### config.mk
export PLATFORM = ihp-sg13g2
export DESIGN_NAME = xbar_arbiter
export DESIGN_NICKNAME = d
export VERILOG_FILES = /design/src/rtl/xbar_arbiter.sv
export SDC_FILE = /design/constraint.sdc
export NUM_CORES = 1
export LEC_CHECK = 0
export BUFFER_PORTS_ARGS = -buffer_cell sg13g2_buf_2
export CELL_PAD_IN_SITES_DETAIL_PLACEMENT = 1
export CELL_PAD_IN_SITES_GLOBAL_PLACEMENT = 1
export CORE_MARGIN = 20
export CORE_UTILIZATION = 45
export CTS_CLUSTER_DIAMETER = 120
export DETAILED_ROUTE_END_ITERATION = 10
export PLACE_DENSITY = 0.94
export SYNTH_ARGS = -nofsm -noshare
export SYNTH_HDL_FRONTEND = slang
export SYNTH_SLANG_ARGS = --single-unit
### constraint.sdc
create_clock -name clk_i -period 2.76 [get_ports clk_i]
set_clock_uncertainty 0.1 [all_clocks]
set_input_delay 0.138 -clock clk_i [delete_from_list [all_inputs] [get_ports clk_i]]
set_output_delay 0.138 -clock clk_i [all_outputs]
set_load 0.03 [all_outputs]
### src/rtl/xbar_arbiter.sv
// Per-destination packet arbiter for a crossbar: each destination port grants one
// source at a time by round-robin and holds the grant until that source's last beat.
module xbar_arbiter #(
   parameter int S_DATA_COUNT = 2,
   parameter int M_DATA_COUNT = 3,
   localparam int T_DEST_WIDTH = $clog2(M_DATA_COUNT)
) (
   input  logic                                   clk_i,
   input  logic                                   rst_i,
   input  logic [S_DATA_COUNT*T_DEST_WIDTH-1:0]   s_dest_i,
   input  logic [S_DATA_COUNT-1:0]                s_valid_i,
   input  logic [S_DATA_COUNT-1:0]                s_last_i,
   output logic [S_DATA_COUNT-1:0]                s_ready_o,
   input  logic [M_DATA_COUNT-1:0]                m_ready_i,
   output logic [M_DATA_COUNT*S_DATA_COUNT-1:0]   req_o,
   output logic [M_DATA_COUNT-1:0]                busy_o
);

   localparam int PW = (S_DATA_COUNT > 2) ? $clog2(S_DATA_COUNT) : 1;

   // busy_o mirrors state_q one bit per destination, so it doubles as the FSM state view.
   typedef enum logic {IDLE = 1'b0, BUSY = 1'b1} state_t;

   state_t                  state_q  [M_DATA_COUNT];
   logic [S_DATA_COUNT-1:0] grant_q  [M_DATA_COUNT];
   logic [PW-1:0]           gidx_q   [M_DATA_COUNT];
   logic [PW-1:0]           rr_ptr_q [M_DATA_COUNT];

   logic [S_DATA_COUNT-1:0] has_grant;
   logic [S_DATA_COUNT-1:0] req_m    [M_DATA_COUNT];
   logic [PW-1:0]           pick_idx [M_DATA_COUNT];
   logic [M_DATA_COUNT-1:0] release_m;

   function automatic logic [PW-1:0] wrap_add(input logic [PW-1:0] base, input int off);
      int t;
      t = int'(base) + off;
      if (t >= S_DATA_COUNT) t = t - S_DATA_COUNT;
      return PW'(t);
   endfunction

   always_comb begin
      for (int s = 0; s < S_DATA_COUNT; s++) begin
         has_grant[s] = 1'b0;
         for (int m = 0; m < M_DATA_COUNT; m++) begin
            has_grant[s] = has_grant[s] | grant_q[m][s];
         end
      end
      for (int m = 0; m < M_DATA_COUNT; m++) begin
         req_m[m] = '0;
         for (int s = 0; s < S_DATA_COUNT; s++) begin
            // Out-of-range destinations never match any m, so they are never granted.
            if (s_valid_i[s] && !has_grant[s] &&
                s_dest_i[s*T_DEST_WIDTH +: T_DEST_WIDTH] == T_DEST_WIDTH'(m))
               req_m[m][s] = 1'b1;
         end
      end
      // Walk offsets high to low so the requester nearest rr_ptr overwrites the rest.
      for (int m = 0; m < M_DATA_COUNT; m++) begin
         pick_idx[m] = rr_ptr_q[m];
         for (int i = S_DATA_COUNT - 1; i >= 0; i--) begin
            if (req_m[m][wrap_add(rr_ptr_q[m], i)])
               pick_idx[m] = wrap_add(rr_ptr_q[m], i);
         end
      end
      for (int m = 0; m < M_DATA_COUNT; m++) begin
         release_m[m] = (state_q[m] == BUSY) && s_valid_i[gidx_q[m]] &&
                        m_ready_i[m] && s_last_i[gidx_q[m]];
      end
   end

   always_ff @(posedge clk_i) begin
      if (rst_i) begin
         for (int m = 0; m < M_DATA_COUNT; m++) begin
            state_q[m]  <= IDLE;
            grant_q[m]  <= '0;
            gidx_q[m]   <= '0;
            rr_ptr_q[m] <= '0;
         end
      end else begin
         for (int m = 0; m < M_DATA_COUNT; m++) begin
            case (state_q[m])
               IDLE: begin
                  if (|req_m[m]) begin
                     grant_q[m] <= S_DATA_COUNT'(1) << pick_idx[m];
                     gidx_q[m]  <= pick_idx[m];
                     state_q[m] <= BUSY;
                  end
               end
               BUSY: begin
                  if (release_m[m]) begin
                     grant_q[m]  <= '0;
                     rr_ptr_q[m] <= wrap_add(gidx_q[m], 1);
                     state_q[m]  <= IDLE;
                  end
               end
               default: state_q[m] <= IDLE;
            endcase
         end
      end
   end

   always_comb begin
      s_ready_o = '0;
      for (int m = 0; m < M_DATA_COUNT; m++) begin
         req_o[m*S_DATA_COUNT +: S_DATA_COUNT] = grant_q[m];
         busy_o[m] = (state_q[m] == BUSY);
         for (int s = 0; s < S_DATA_COUNT; s++) begin
            s_ready_o[s] = s_ready_o[s] | (grant_q[m][s] & m_ready_i[m]);
         end
      end
   end

endmodule

==> flow_summary.toml, run 1 <==
[die]
dieArea_um2 = 10500
ioPinCount = 24
tapCellCount = 0
initial_core_util_pct = 49.9
rows = 15
die_width_um = 102
fp.dieH_um = 102
core_um2 = 3510

[final_layout]
fillCellCount = 260
drive_gt1_share_pct = 19.4
nets = 174
final_util_pct = 59.6
area_delta_synth_final_pct = 19.4
stdcell_count = 160
insertedDiodeCount = 0

[timing]
max_freq_ghz = 0.905
fanout_violations = 0
final-hold-violation-count = 0
setup_tns_ns = 0
grt_setup_unrepaired = "false"
maxSlewViolCount = 0
period_needed_ns = 1.10
finalSetupViolations = 0
relSlewSlack_pct = 89.3
fin_crit_sh_pct = 40.0
worst_pin_slew_ns = 0.269

[outcome]
status = "complete, no violations"

[synthesis]
syn_area_um2 = 1750
synth_top_cells_by_area = "dfrbpq_1 (42%), a21oi_1 (5.7%), o21ai_1 (5.7%), nor2b_1 (4.7%), a21o_1 (4.3%)"
yosysTopAreaCell = "dfrbpq_1"
yosys_warnings = 1
seq_area_frac_synth_pct = 41.9
ys_types = 26
synth-seq-cells = 15
synth_top_area_share_pct = 41.9
avgSynthCellArea_um2 = 14.6
syn_inst = 120

[placed_design]
gp_congestion = 0.516
port_buffers = 23
dp_cells = 154
dp_hpwl_mm = 3.39

[min_path]
holdCritPathClass = "primary input to register"
min_path_cells = 2
holdPathEnd = "state_q[1]$_SDFFCE_PN0P_"
hold_path_startpoint = "rst_i"

[clock_network]
clockRootBuffer = "buf_2"
postCtsSetupBuffers = 0
cts.path.max_buffers = 2
clk_pin_slew_ns = 0.05
htree_levels = 2
numCtsBuffers = 5
ctsHoldBuffers = 0
clkLatencyLatePin_ns = 0.18
cts_tree = "done"
post_cts_resized = 0
cts.sinks = 15

[flow_run]
cap_viol_max_count = 0

[power]
power_leakage_nw = 77.9
p_int_mw = 0.379
p_seq_share_pct = 65.6
ir_worst_vdd_v = 0.00133
powerDensity_nw_per_um2 = 234
swShare_pct = 22.6
pwr-share-clk_pct = 18.2
p_sw_mw = 0.111
p_comb_share_pct = 16.2

[routing]
firstDrtPassIters = 4
final_antenna_net_count = 0
wl_per_cell_um = 25.6
vias_per_cell = 6.04
totalWireLength_mm = 4.09
vias = 967
drc = 0
drtIter0Drc = 49

[setup_path]
cp-end-kind = "register"
r2r_setup_slack_ns = 1.66
cp.arrival_ns = 1.08
r2r-end = "grant_q[0][0]$_SDFFCE_PP0P_"
start_kind = "register"
r2r_start = "grant_q[1][0]$_SDFFCE_PP0P_"
cp_max_fo = 5
critPathKind = "register to register"
r2r_cells = 4
cp_data_required_time_ns = 2.73

[global_route]
grt_usage_pct = 5.60
antenna_found_initial = 0
overflow = 0
grt_max_degree = 9
grt_pass1_wl_mm = 6.31
grt_pass1_vias = 1023
-- logic make-up (layout without fill, tap and decap cells) --
family | count (synthesis) | count (layout) | share of synthesized area (%)
AOI/OAI and AO/OA | 35 | 35 | 20.5
buffers and inverters | 12 | 38 | 4.14
DFF | 15 | 15 | 41.9
muxes | 2 | 2 | 2.07
other | 1 | 15 | 0.414
and+or+nand+nor | 55 | 55 | 31.0
-- state kept, by name, indices dropped and copies added, names as in the netlist --
register	flops
rr_ptr_q	3
grant_q	6
state_q	3
gidx_q	3
-- power groups by stage --
stage                     combinational [mW]  sequential (mW)  clock (mW)
after global routing                  0.0864            0.323       0.101
after floorplan                       0.0491            0.327           0
after global placement                0.0760            0.325           0
final                                 0.0793            0.322      0.0892
after CTS                             0.0788            0.322      0.0917
after detailed placement              0.0781            0.326           0
-- worst max path at each step --
stage                                startpoint                     endpoint  slack [ns]  depth (start not counted)
floorplan           grant_q[1][0]$_SDFFCE_PP0P_  grant_q[0][0]$_SDFFCE_PP0P_        1.71                          4
global placement                   s_valid_i[1]   grant_q[2][1]$_SDFFE_PP0P_        1.67                          5
detailed placement                 s_valid_i[1]   grant_q[2][1]$_SDFFE_PP0P_        1.67                          5
CTS                 grant_q[1][0]$_SDFFCE_PP0P_  grant_q[0][0]$_SDFFCE_PP0P_        1.65                          4
global route        grant_q[0][1]$_SDFFCE_PP0P_   grant_q[2][1]$_SDFFE_PP0P_        1.55                          4
finish              grant_q[1][0]$_SDFFCE_PP0P_  grant_q[0][0]$_SDFFCE_PP0P_        1.66                          4
-- final cells by class --
| type | count | area [um2] | area share [%] |
|---|---|---|---|
| timing repair buffer | 24 | 216 | 10.3 |
| clock buffer | 5 | 45.4 | 2.17 |
| multi-input combinational | 92 | 938 | 44.8 |
| inverter | 8 | 43.5 | 2.08 |
| tie | 15 | 109 | 5.20 |
| sequential | 15 | 735 | 35.1 |
| clock inverter | 1 | 5.44 | 0.260 |
-- per-stage QoR --
step | setup slack, ns | instance area (um2) | power (mW) | hold slack [ns]
floorplan | 1.71 | 1850 | 0.376 | 0.168
global placement | 1.67 | 2040 | 0.401 | 0.209
detailed placement | 1.67 | 2040 | 0.404 | 0.216
CTS | 1.65 | 2090 | 0.492 | 0.0159
global route | 1.55 | 2090 | 0.510 | 0.0164
finish | 1.66 | 2090 | 0.490 | 0.0281
-- layout by cell type (no fill, tap or decap), drive strengths merged, types with 6 or more instances in the layout --
cell / Yosys / layout
inv: 8 / 9
nand2: 6 / 6
o21ai: 11 / 11
nor2b: 10 / 10
buf: 4 / 29
a21o: 6 / 6
dfrbpq: 15 / 15
tiehi: 1 / 15
a21oi: 11 / 11
-- worst max-delay path: stages, from the launching register on --
cell and delay, ns:
dfrbpq_1 0.22, or2_1 0.17, or4_1 0.25, nor4_1 0.15
a21o_1 0.10
-- layer usage --
metal,GRT usage (%),routed length (um)
Metal3,8.72,1780
Metal5,0,0
Metal2,14.4,2240
Metal4,0.0457,69
-- Yosys cell counts --
| library cell | instances |
|---|---|
| dfrbpq_1 | 15 |
| a21oi_1 | 11 |
| o21ai_1 | 11 |
| nor2b_1 | 9 |
| inv_1 | 8 |
| a21o_1 | 6 |
| nand2_1 | 6 |
| a22oi_1 | 5 |
| and2_1 | 5 |
| nand2b_1 | 5 |
| buf_1 | 4 |
| nand3_1 | 4 |
| nor2_1 | 4 |
| nor4_1 | 4 |
| or3_1 | 4 |
| nand3b_1 | 3 |
| nand4_1 | 3 |
| or2_1 | 3 |
| a221oi_1 | 2 |
| mux2_1 | 2 |
| nor2_2 | 1 |
| nor2b_2 | 1 |
| nor3_1 | 1 |
| nor4_2 | 1 |
| or4_1 | 1 |
| tiehi | 1 |
Note: power is estimated with default switching activity, not from simulation.
==> inputs of run 2 (changes only) <==
ABC_AREA = 1   (was not set)
CORE_UTILIZATION = 36   (was 45)
PLACE_DENSITY = 0.84   (was 0.94)
clock period = 0.99 ns   (was 2.76 ns; I/O delays follow)
==> run 2 against run 1 <==
Against the previous run: the run now ends with setup timing unresolved; via count is 11% higher; register-to-register slack worse by 1.7 ns; clock power grew to 4.2 times the previous value; power rose to 3.2 times the previous value; count of clock-buffer cells in the layout is 2 higher; critical path depth grew 4; sequential share of layout area shrank 4.3 points; non-clock buffer count grew 26; critical path type unchanged; largest cell class unchanged.
==> flow_summary.toml, run 2 <==
[timing]
maxSlewViolCount = 0
fin_crit_sh_pct = 108
grt_setup_unrepaired = "true"
relSlewSlack_pct = 93.7
worst_pin_slew_ns = 0.158
worst_slack_ns = -0.0832
max_freq_ghz = 0.932
period_needed_ns = 1.07
fin_hold_ws_ns = 0.0628
final-hold-violation-count = 0
fanout_violations = 0
finalSetupViolations = 9

[final_layout]
final_common_cell = "nand2_1"
drive_gt1_share_pct = 34.3
area_delta_synth_final_pct = 37.7
largest_reg_flops = 6
insertedDiodeCount = 0
largest-register = "grant_q"
stdcell_count = 213
nets = 225
final_cell_mix = "nand2_1 (34), buf_2 (28), buf_1 (23)"

[synthesis]
syn_area_um2 = 1770
yosys-top-cells-count = "nand2_1 (45), inv_1 (19), dfrbpq_1 (15), nand3_1 (15), nor2_1 (9)"
synth_top_area_share_pct = 41.6
yosysMostFrequentCell = "nand2_1"
ys_types = 17
synth_ff_type = "dfrbpq_1"
avgSynthCellArea_um2 = 12.3
synth-seq-cells = 15
seq_area_frac_synth_pct = 41.6
yosysTopAreaCell = "dfrbpq_1"
syn_inst = 144
yosys_warnings = 1
synth_top_cells_by_area = "dfrbpq_1 (42%), nand2_1 (18%), nand3_1 (7.7%), inv_1 (5.9%), nor2_1 (3.7%)"

[global_route]
grt_usage_pct = 6.03
overflow = 0
grt_max_degree = 6
grt_pass1_wl_mm = 7.79
antenna_found_initial = 0
grt_pass1_vias = 1176

[power]
ir_worst_vdd_v = 0.00632
power_leakage_nw = 113
powerDensity_nw_per_um2 = 651

[min_path]
hold_path_startpoint = "rst_i"
holdCritPathClass = "primary input to register"

[die]
die_width_um = 110
ioPinCount = 24
initial_core_util_pct = 39.5
fp.dieH_um = 110
dieArea_um2 = 12100
tapCellCount = 0
core_um2 = 4470
rows = 17

[routing]
totalWireLength_mm = 4.92
wl_metal3_mm = 1.76
vias = 1074
final_antenna_net_count = 0
vias_per_cell = 5.04
route.metal4.wl_um = 189
firstDrtPassIters = 4
wl_metal2_mm = 2.97
drc = 0
wl_per_cell_um = 23.1
drtIter0Drc = 67

[setup_path]
cp-end-kind = "register"
start_kind = "register"
critPathKind = "register to register"
startpoint = "grant_q[0][0]$_SDFFCE_PP0P_"
cp_data_required_time_ns = 0.95
cp_max_fo = 3
cp.arrival_ns = 1.03
r2r_start = "grant_q[0][0]$_SDFFCE_PP0P_"

[clock_network]
cts.sinks = 15
clockRootBuffer = "buf_4"
cts.path.max_buffers = 2
clkLatencyLatePin_ns = 0.19
numCtsBuffers = 5
htree_levels = 2
clk_pin_slew_ns = 0.04
ctsHoldBuffers = 0
cts_tree = "done"

[placed_design]
place_ws_ns = -0.100
port_buffers = 23
gp_congestion = 0.503
dp_cells = 199
dp_hpwl_mm = 3.95

[outcome]
violations = "setup timing"
status = "finished, violations left"

[flow_run]
cap_viol_max_count = 0
## run 2: cell types whose count changed in the layout (fill, tap and decap cells not counted), moves of 7 or more
cell / delta
nor2b_1: -8
nand2_2: +16
buf_1: +22
nand2_1: +28
dfrbpq_1: -8
nor2_2: +7
dfrbpq_2: +8
nand3_1: +11
inv_1: +11
## run 2: through the flow
stage | instance area (um2) | setup TNS (ns) | utilization [%] | total power [mW]
detailed placement | 2220 | -0.657 | 49.7 | 1.19
floorplan | 1880 | 0 | - | 1.07
global route | 2430 | -1.68 | 54.4 | 1.66
finish | 2430 | -0.520 | 54.4 | 1.58
CTS | 2370 | -0.515 | 53.1 | 1.58
global placement | 2220 | -0.371 | 49.7 | 1.17
## run 2: worst paths after layout
kind	slack (ns)	cells past startpoint	endpoint
worst max-delay path	-0.08	8	grant_q[0][0]$_SDFFCE_PP0P_
worst min-delay path	0.06	4	rr_ptr_q[0][2]$_SDFFCE_PN0P_
worst max register to register	-0.08	8	grant_q[0][0]$_SDFFCE_PP0P_
worst min register to register	0.22	2	gidx_q[0][2]$_SDFFCE_PN0P_
## run 2: cells by family after synthesis
| logic type | count (synthesis) | share of synthesized area (%) |
|---|---|---|
| other | 1 | 0.411 |
| AO/OA/AOI/OAI | 15 | 8.32 |
| buffers and inverters | 25 | 8.52 |
| AND/OR/NAND/NOR | 88 | 41.2 |
| flip-flops | 15 | 41.6 |
## run 2: timing repair
item	in CTS	in global routing
resized for setup	7	12
endpoints found under the setup margin	12	16
setup buffers	3	4
pin swaps	9	9
## run 2: layout make-up
type | count | area [um2]
fill | 359 | 2040
multi-input combinational | 103 | 933
sequential | 15 | 749
timing repair buffer | 50 | 421
inverter | 22 | 129
tie | 15 | 109
clock buffer | 7 | 87.1
clock inverter | 1 | 5.44
## run 2: worst max-delay path, cell delays in order, from the launching register on
cell and delay, ns:
dfrbpq_2 0.19, nor2_2 0.08, nand4_1 0.15, buf_2 0.13
nand2_2 0.05, nand2_2 0.06, buf_1 0.08, nand2b_1 0.08
o21ai_1 0.04
## run 2: power breakdown
part           internal, mW  switching (mW)
Clock                 0.211           0.167
Sequential            0.882          0.0184
Combinational         0.114           0.191
Total                  1.21           0.377
## run 2: routing by layer
metal | track usage [%] | up-vias | share of wire (%)
Metal4 | 0.118 | 0 | 3.8
Metal3 | 7.77 | 24 | 36
Metal5 | 0 | - | 0
Metal1 | - | 584 | -
Metal2 | 17.5 | 466 | 60
==> inputs of run 3 (changes only) <==
ABC_AREA = not set   (was 1)
CORE_UTILIZATION = 38   (was 36)
PLACE_DENSITY = 0.85   (was 0.84)
==> run 3 against run 2 <==
Against the previous run: the flow still finishes with violations (setup timing); register-to-register slack hardly changed; non-clock buffer count is 5 higher; count of clock-buffer cells in the layout stayed put; wire length is 0.35% lower; first-iteration DRC count is 18% higher; via count is 5.4% higher; cell count is 9.4% lower; worst hold slack worse by 0.045 ns; critical path depth is 4 lower; combinational power is 3% lower; sequential power is 1% lower; sequential share of layout area is 0.35 points lower; largest cell class unchanged.
==> flow_summary.toml, run 3 (synthesis gave the netlist of run 1 again) <==
[outcome]
status = "finished, violations left"
violations = "setup timing"

[setup_path]
r2r_start = "grant_q[0][1]$_SDFFCE_PP0P_"
r2r-end = "grant_q[0][1]$_SDFFCE_PP0P_"
cp_data_required_time_ns = 0.93
critPathKind = "register to register"
cp.arrival_ns = 1.01
cp_max_fo = 4
startpoint = "grant_q[0][1]$_SDFFCE_PP0P_"
start_kind = "register"
cp-end-kind = "register"
r2r_cells = 4
r2r_setup_slack_ns = -0.08

[placed_design]
gp_congestion = 0.505
dp_hpwl_mm = 3.67
placed_area_um2 = 2220
dp_cells = 176
place_ws_ns = -0.0519
port_buffers = 23

[routing]
firstDrtPassIters = 4
final_antenna_net_count = 0
top_layer_used = "Metal4"
drc = 0
drtIter0Drc = 79
vias_per_cell = 5.87
wl_per_cell_um = 25.4
wl_metal2_mm = 2.66
vias = 1132
wl_metal3_mm = 2.03
totalWireLength_mm = 4.91
route.metal4.wl_um = 219

[power]
p_seq_share_pct = 61.1
pwr-share-clk_pct = 18.8
p_int_mw = 1.12
p_sw_mw = 0.336
swShare_pct = 23.0
powerDensity_nw_per_um2 = 595
power_leakage_nw = 109
p_comb_share_pct = 20.2
ir_worst_vdd_v = 0.00815

[timing]
final-hold-violation-count = 0
finalSetupViolations = 8
grt_setup_unrepaired = "true"
maxSlewViolCount = 0
fin_crit_sh_pct = 108
max_freq_ghz = 0.933
relSlewSlack_pct = 92.5
worst_pin_slew_ns = 0.188
period_needed_ns = 1.07
fanout_violations = 0
worst_slack_ns = -0.0813

[clock_network]
cts.path.max_buffers = 2
clk_pin_slew_ns = 0.05
cts_tree = "done"
clkLatencyLatePin_ns = 0.19
htree_levels = 2
cts.sinks = 15
clockRootBuffer = "buf_2"
numCtsBuffers = 5

[global_route]
overflow = 0
grt_pass1_wl_mm = 7.50
grt_max_degree = 9
antenna_found_initial = 0
grt_pass1_vias = 1146
grt_usage_pct = 6.18

[final_layout]
fillCellCount = 328
multi_input_area_um2 = 991
insertedDiodeCount = 0
seq_area_um2 = 748
stdcell_count = 193
final_common_cell = "buf_2"
largest-register = "grant_q"
final_cell_mix = "buf_2 (33), buf_1 (24), tiehi (15)"
fin_area_um2 = 2450
area_delta_synth_final_pct = 40.1
nets = 205
largest_reg_flops = 6
drive_gt1_share_pct = 28.5

[die]
fp.dieH_um = 108
rows = 17
die_width_um = 108
dieArea_um2 = 11600
ioPinCount = 24
core_um2 = 4350
initial_core_util_pct = 40.3
tapCellCount = 0

[flow_run]
cap_viol_max_count = 0

[min_path]
hold_path_startpoint = "rst_i"
min_path_cells = 4
holdPathEnd = "grant_q[1][0]$_SDFFCE_PP0P_"
holdCritPathClass = "primary input to register"
-- run 3: timing repair --
item | CTS | global route
hold endpoints to repair | 2 | 1
gates resized for setup | 4 | 12
pin swaps | 6 | 6
hold buffers | 1 | 1
endpoints found under the setup margin | 10 | 14
setup buffers | 3 | 4
-- run 3: cell type report --
type	count	share of cell area (%)
Clock buffer	7	2.44
Clock inverter	1	0.222
Inverter	8	1.77
Multi-Input combinational cell	92	40.4
Tie cell	15	4.43
Timing Repair Buffer	55	20.3
Sequential cell	15	30.5
-- run 3: power by group through the flow --
stage               combinational (mW)  sequential, mW  clock (mW)
finish                           0.295           0.892       0.274
global route                     0.322           0.893       0.315
detailed placement               0.255           0.902           0
global placement                 0.244           0.902           0
floorplan                        0.138           0.916           0
CTS                              0.267           0.890       0.286
-- run 3: layer usage --
metal,global-route usage (%),up-vias
Metal1,-,573
Metal2,16.4,532
Metal3,8.97,27
Metal4,0.386,0
Metal5,0,-
-- run 3: through the flow --
stage               total power, mW  TNS (ns)  hold slack, ns  util (%)
floorplan                      1.05         0          0.0797         -
global placement               1.15         0           0.114      51.1
detailed placement             1.16    -0.216           0.120      51.1
CTS                            1.44    -0.150         0.00203      54.1
global route                   1.53    -0.975          0.0145      56.4
finish                         1.46    -0.264          0.0174      56.4
-- run 3: worst max-delay path by stage --
| stage | to | slack, ns |
|---|---|---|
| floorplan | grant_q[0][0]$_SDFFCE_PP0P_ | 0.01 |
| global placement | gidx_q[0][0]$_SDFFCE_PN0P_ | 0.008 |
| detailed placement | state_q[0]$_SDFFCE_PN0P_ | -0.05 |
| CTS | state_q[0]$_SDFFCE_PN0P_ | -0.05 |
| global route | grant_q[0][1]$_SDFFCE_PP0P_ | -0.16 |
| finish | grant_q[0][1]$_SDFFCE_PP0P_ | -0.08 |
-- run 3: critical path: stages, from the launching register on --
cell	delay [ns]
dfrbpq_2	0.21
or2_1	0.15
nor4_2	0.17
a22oi_1	0.12
a221oi_1	0.18
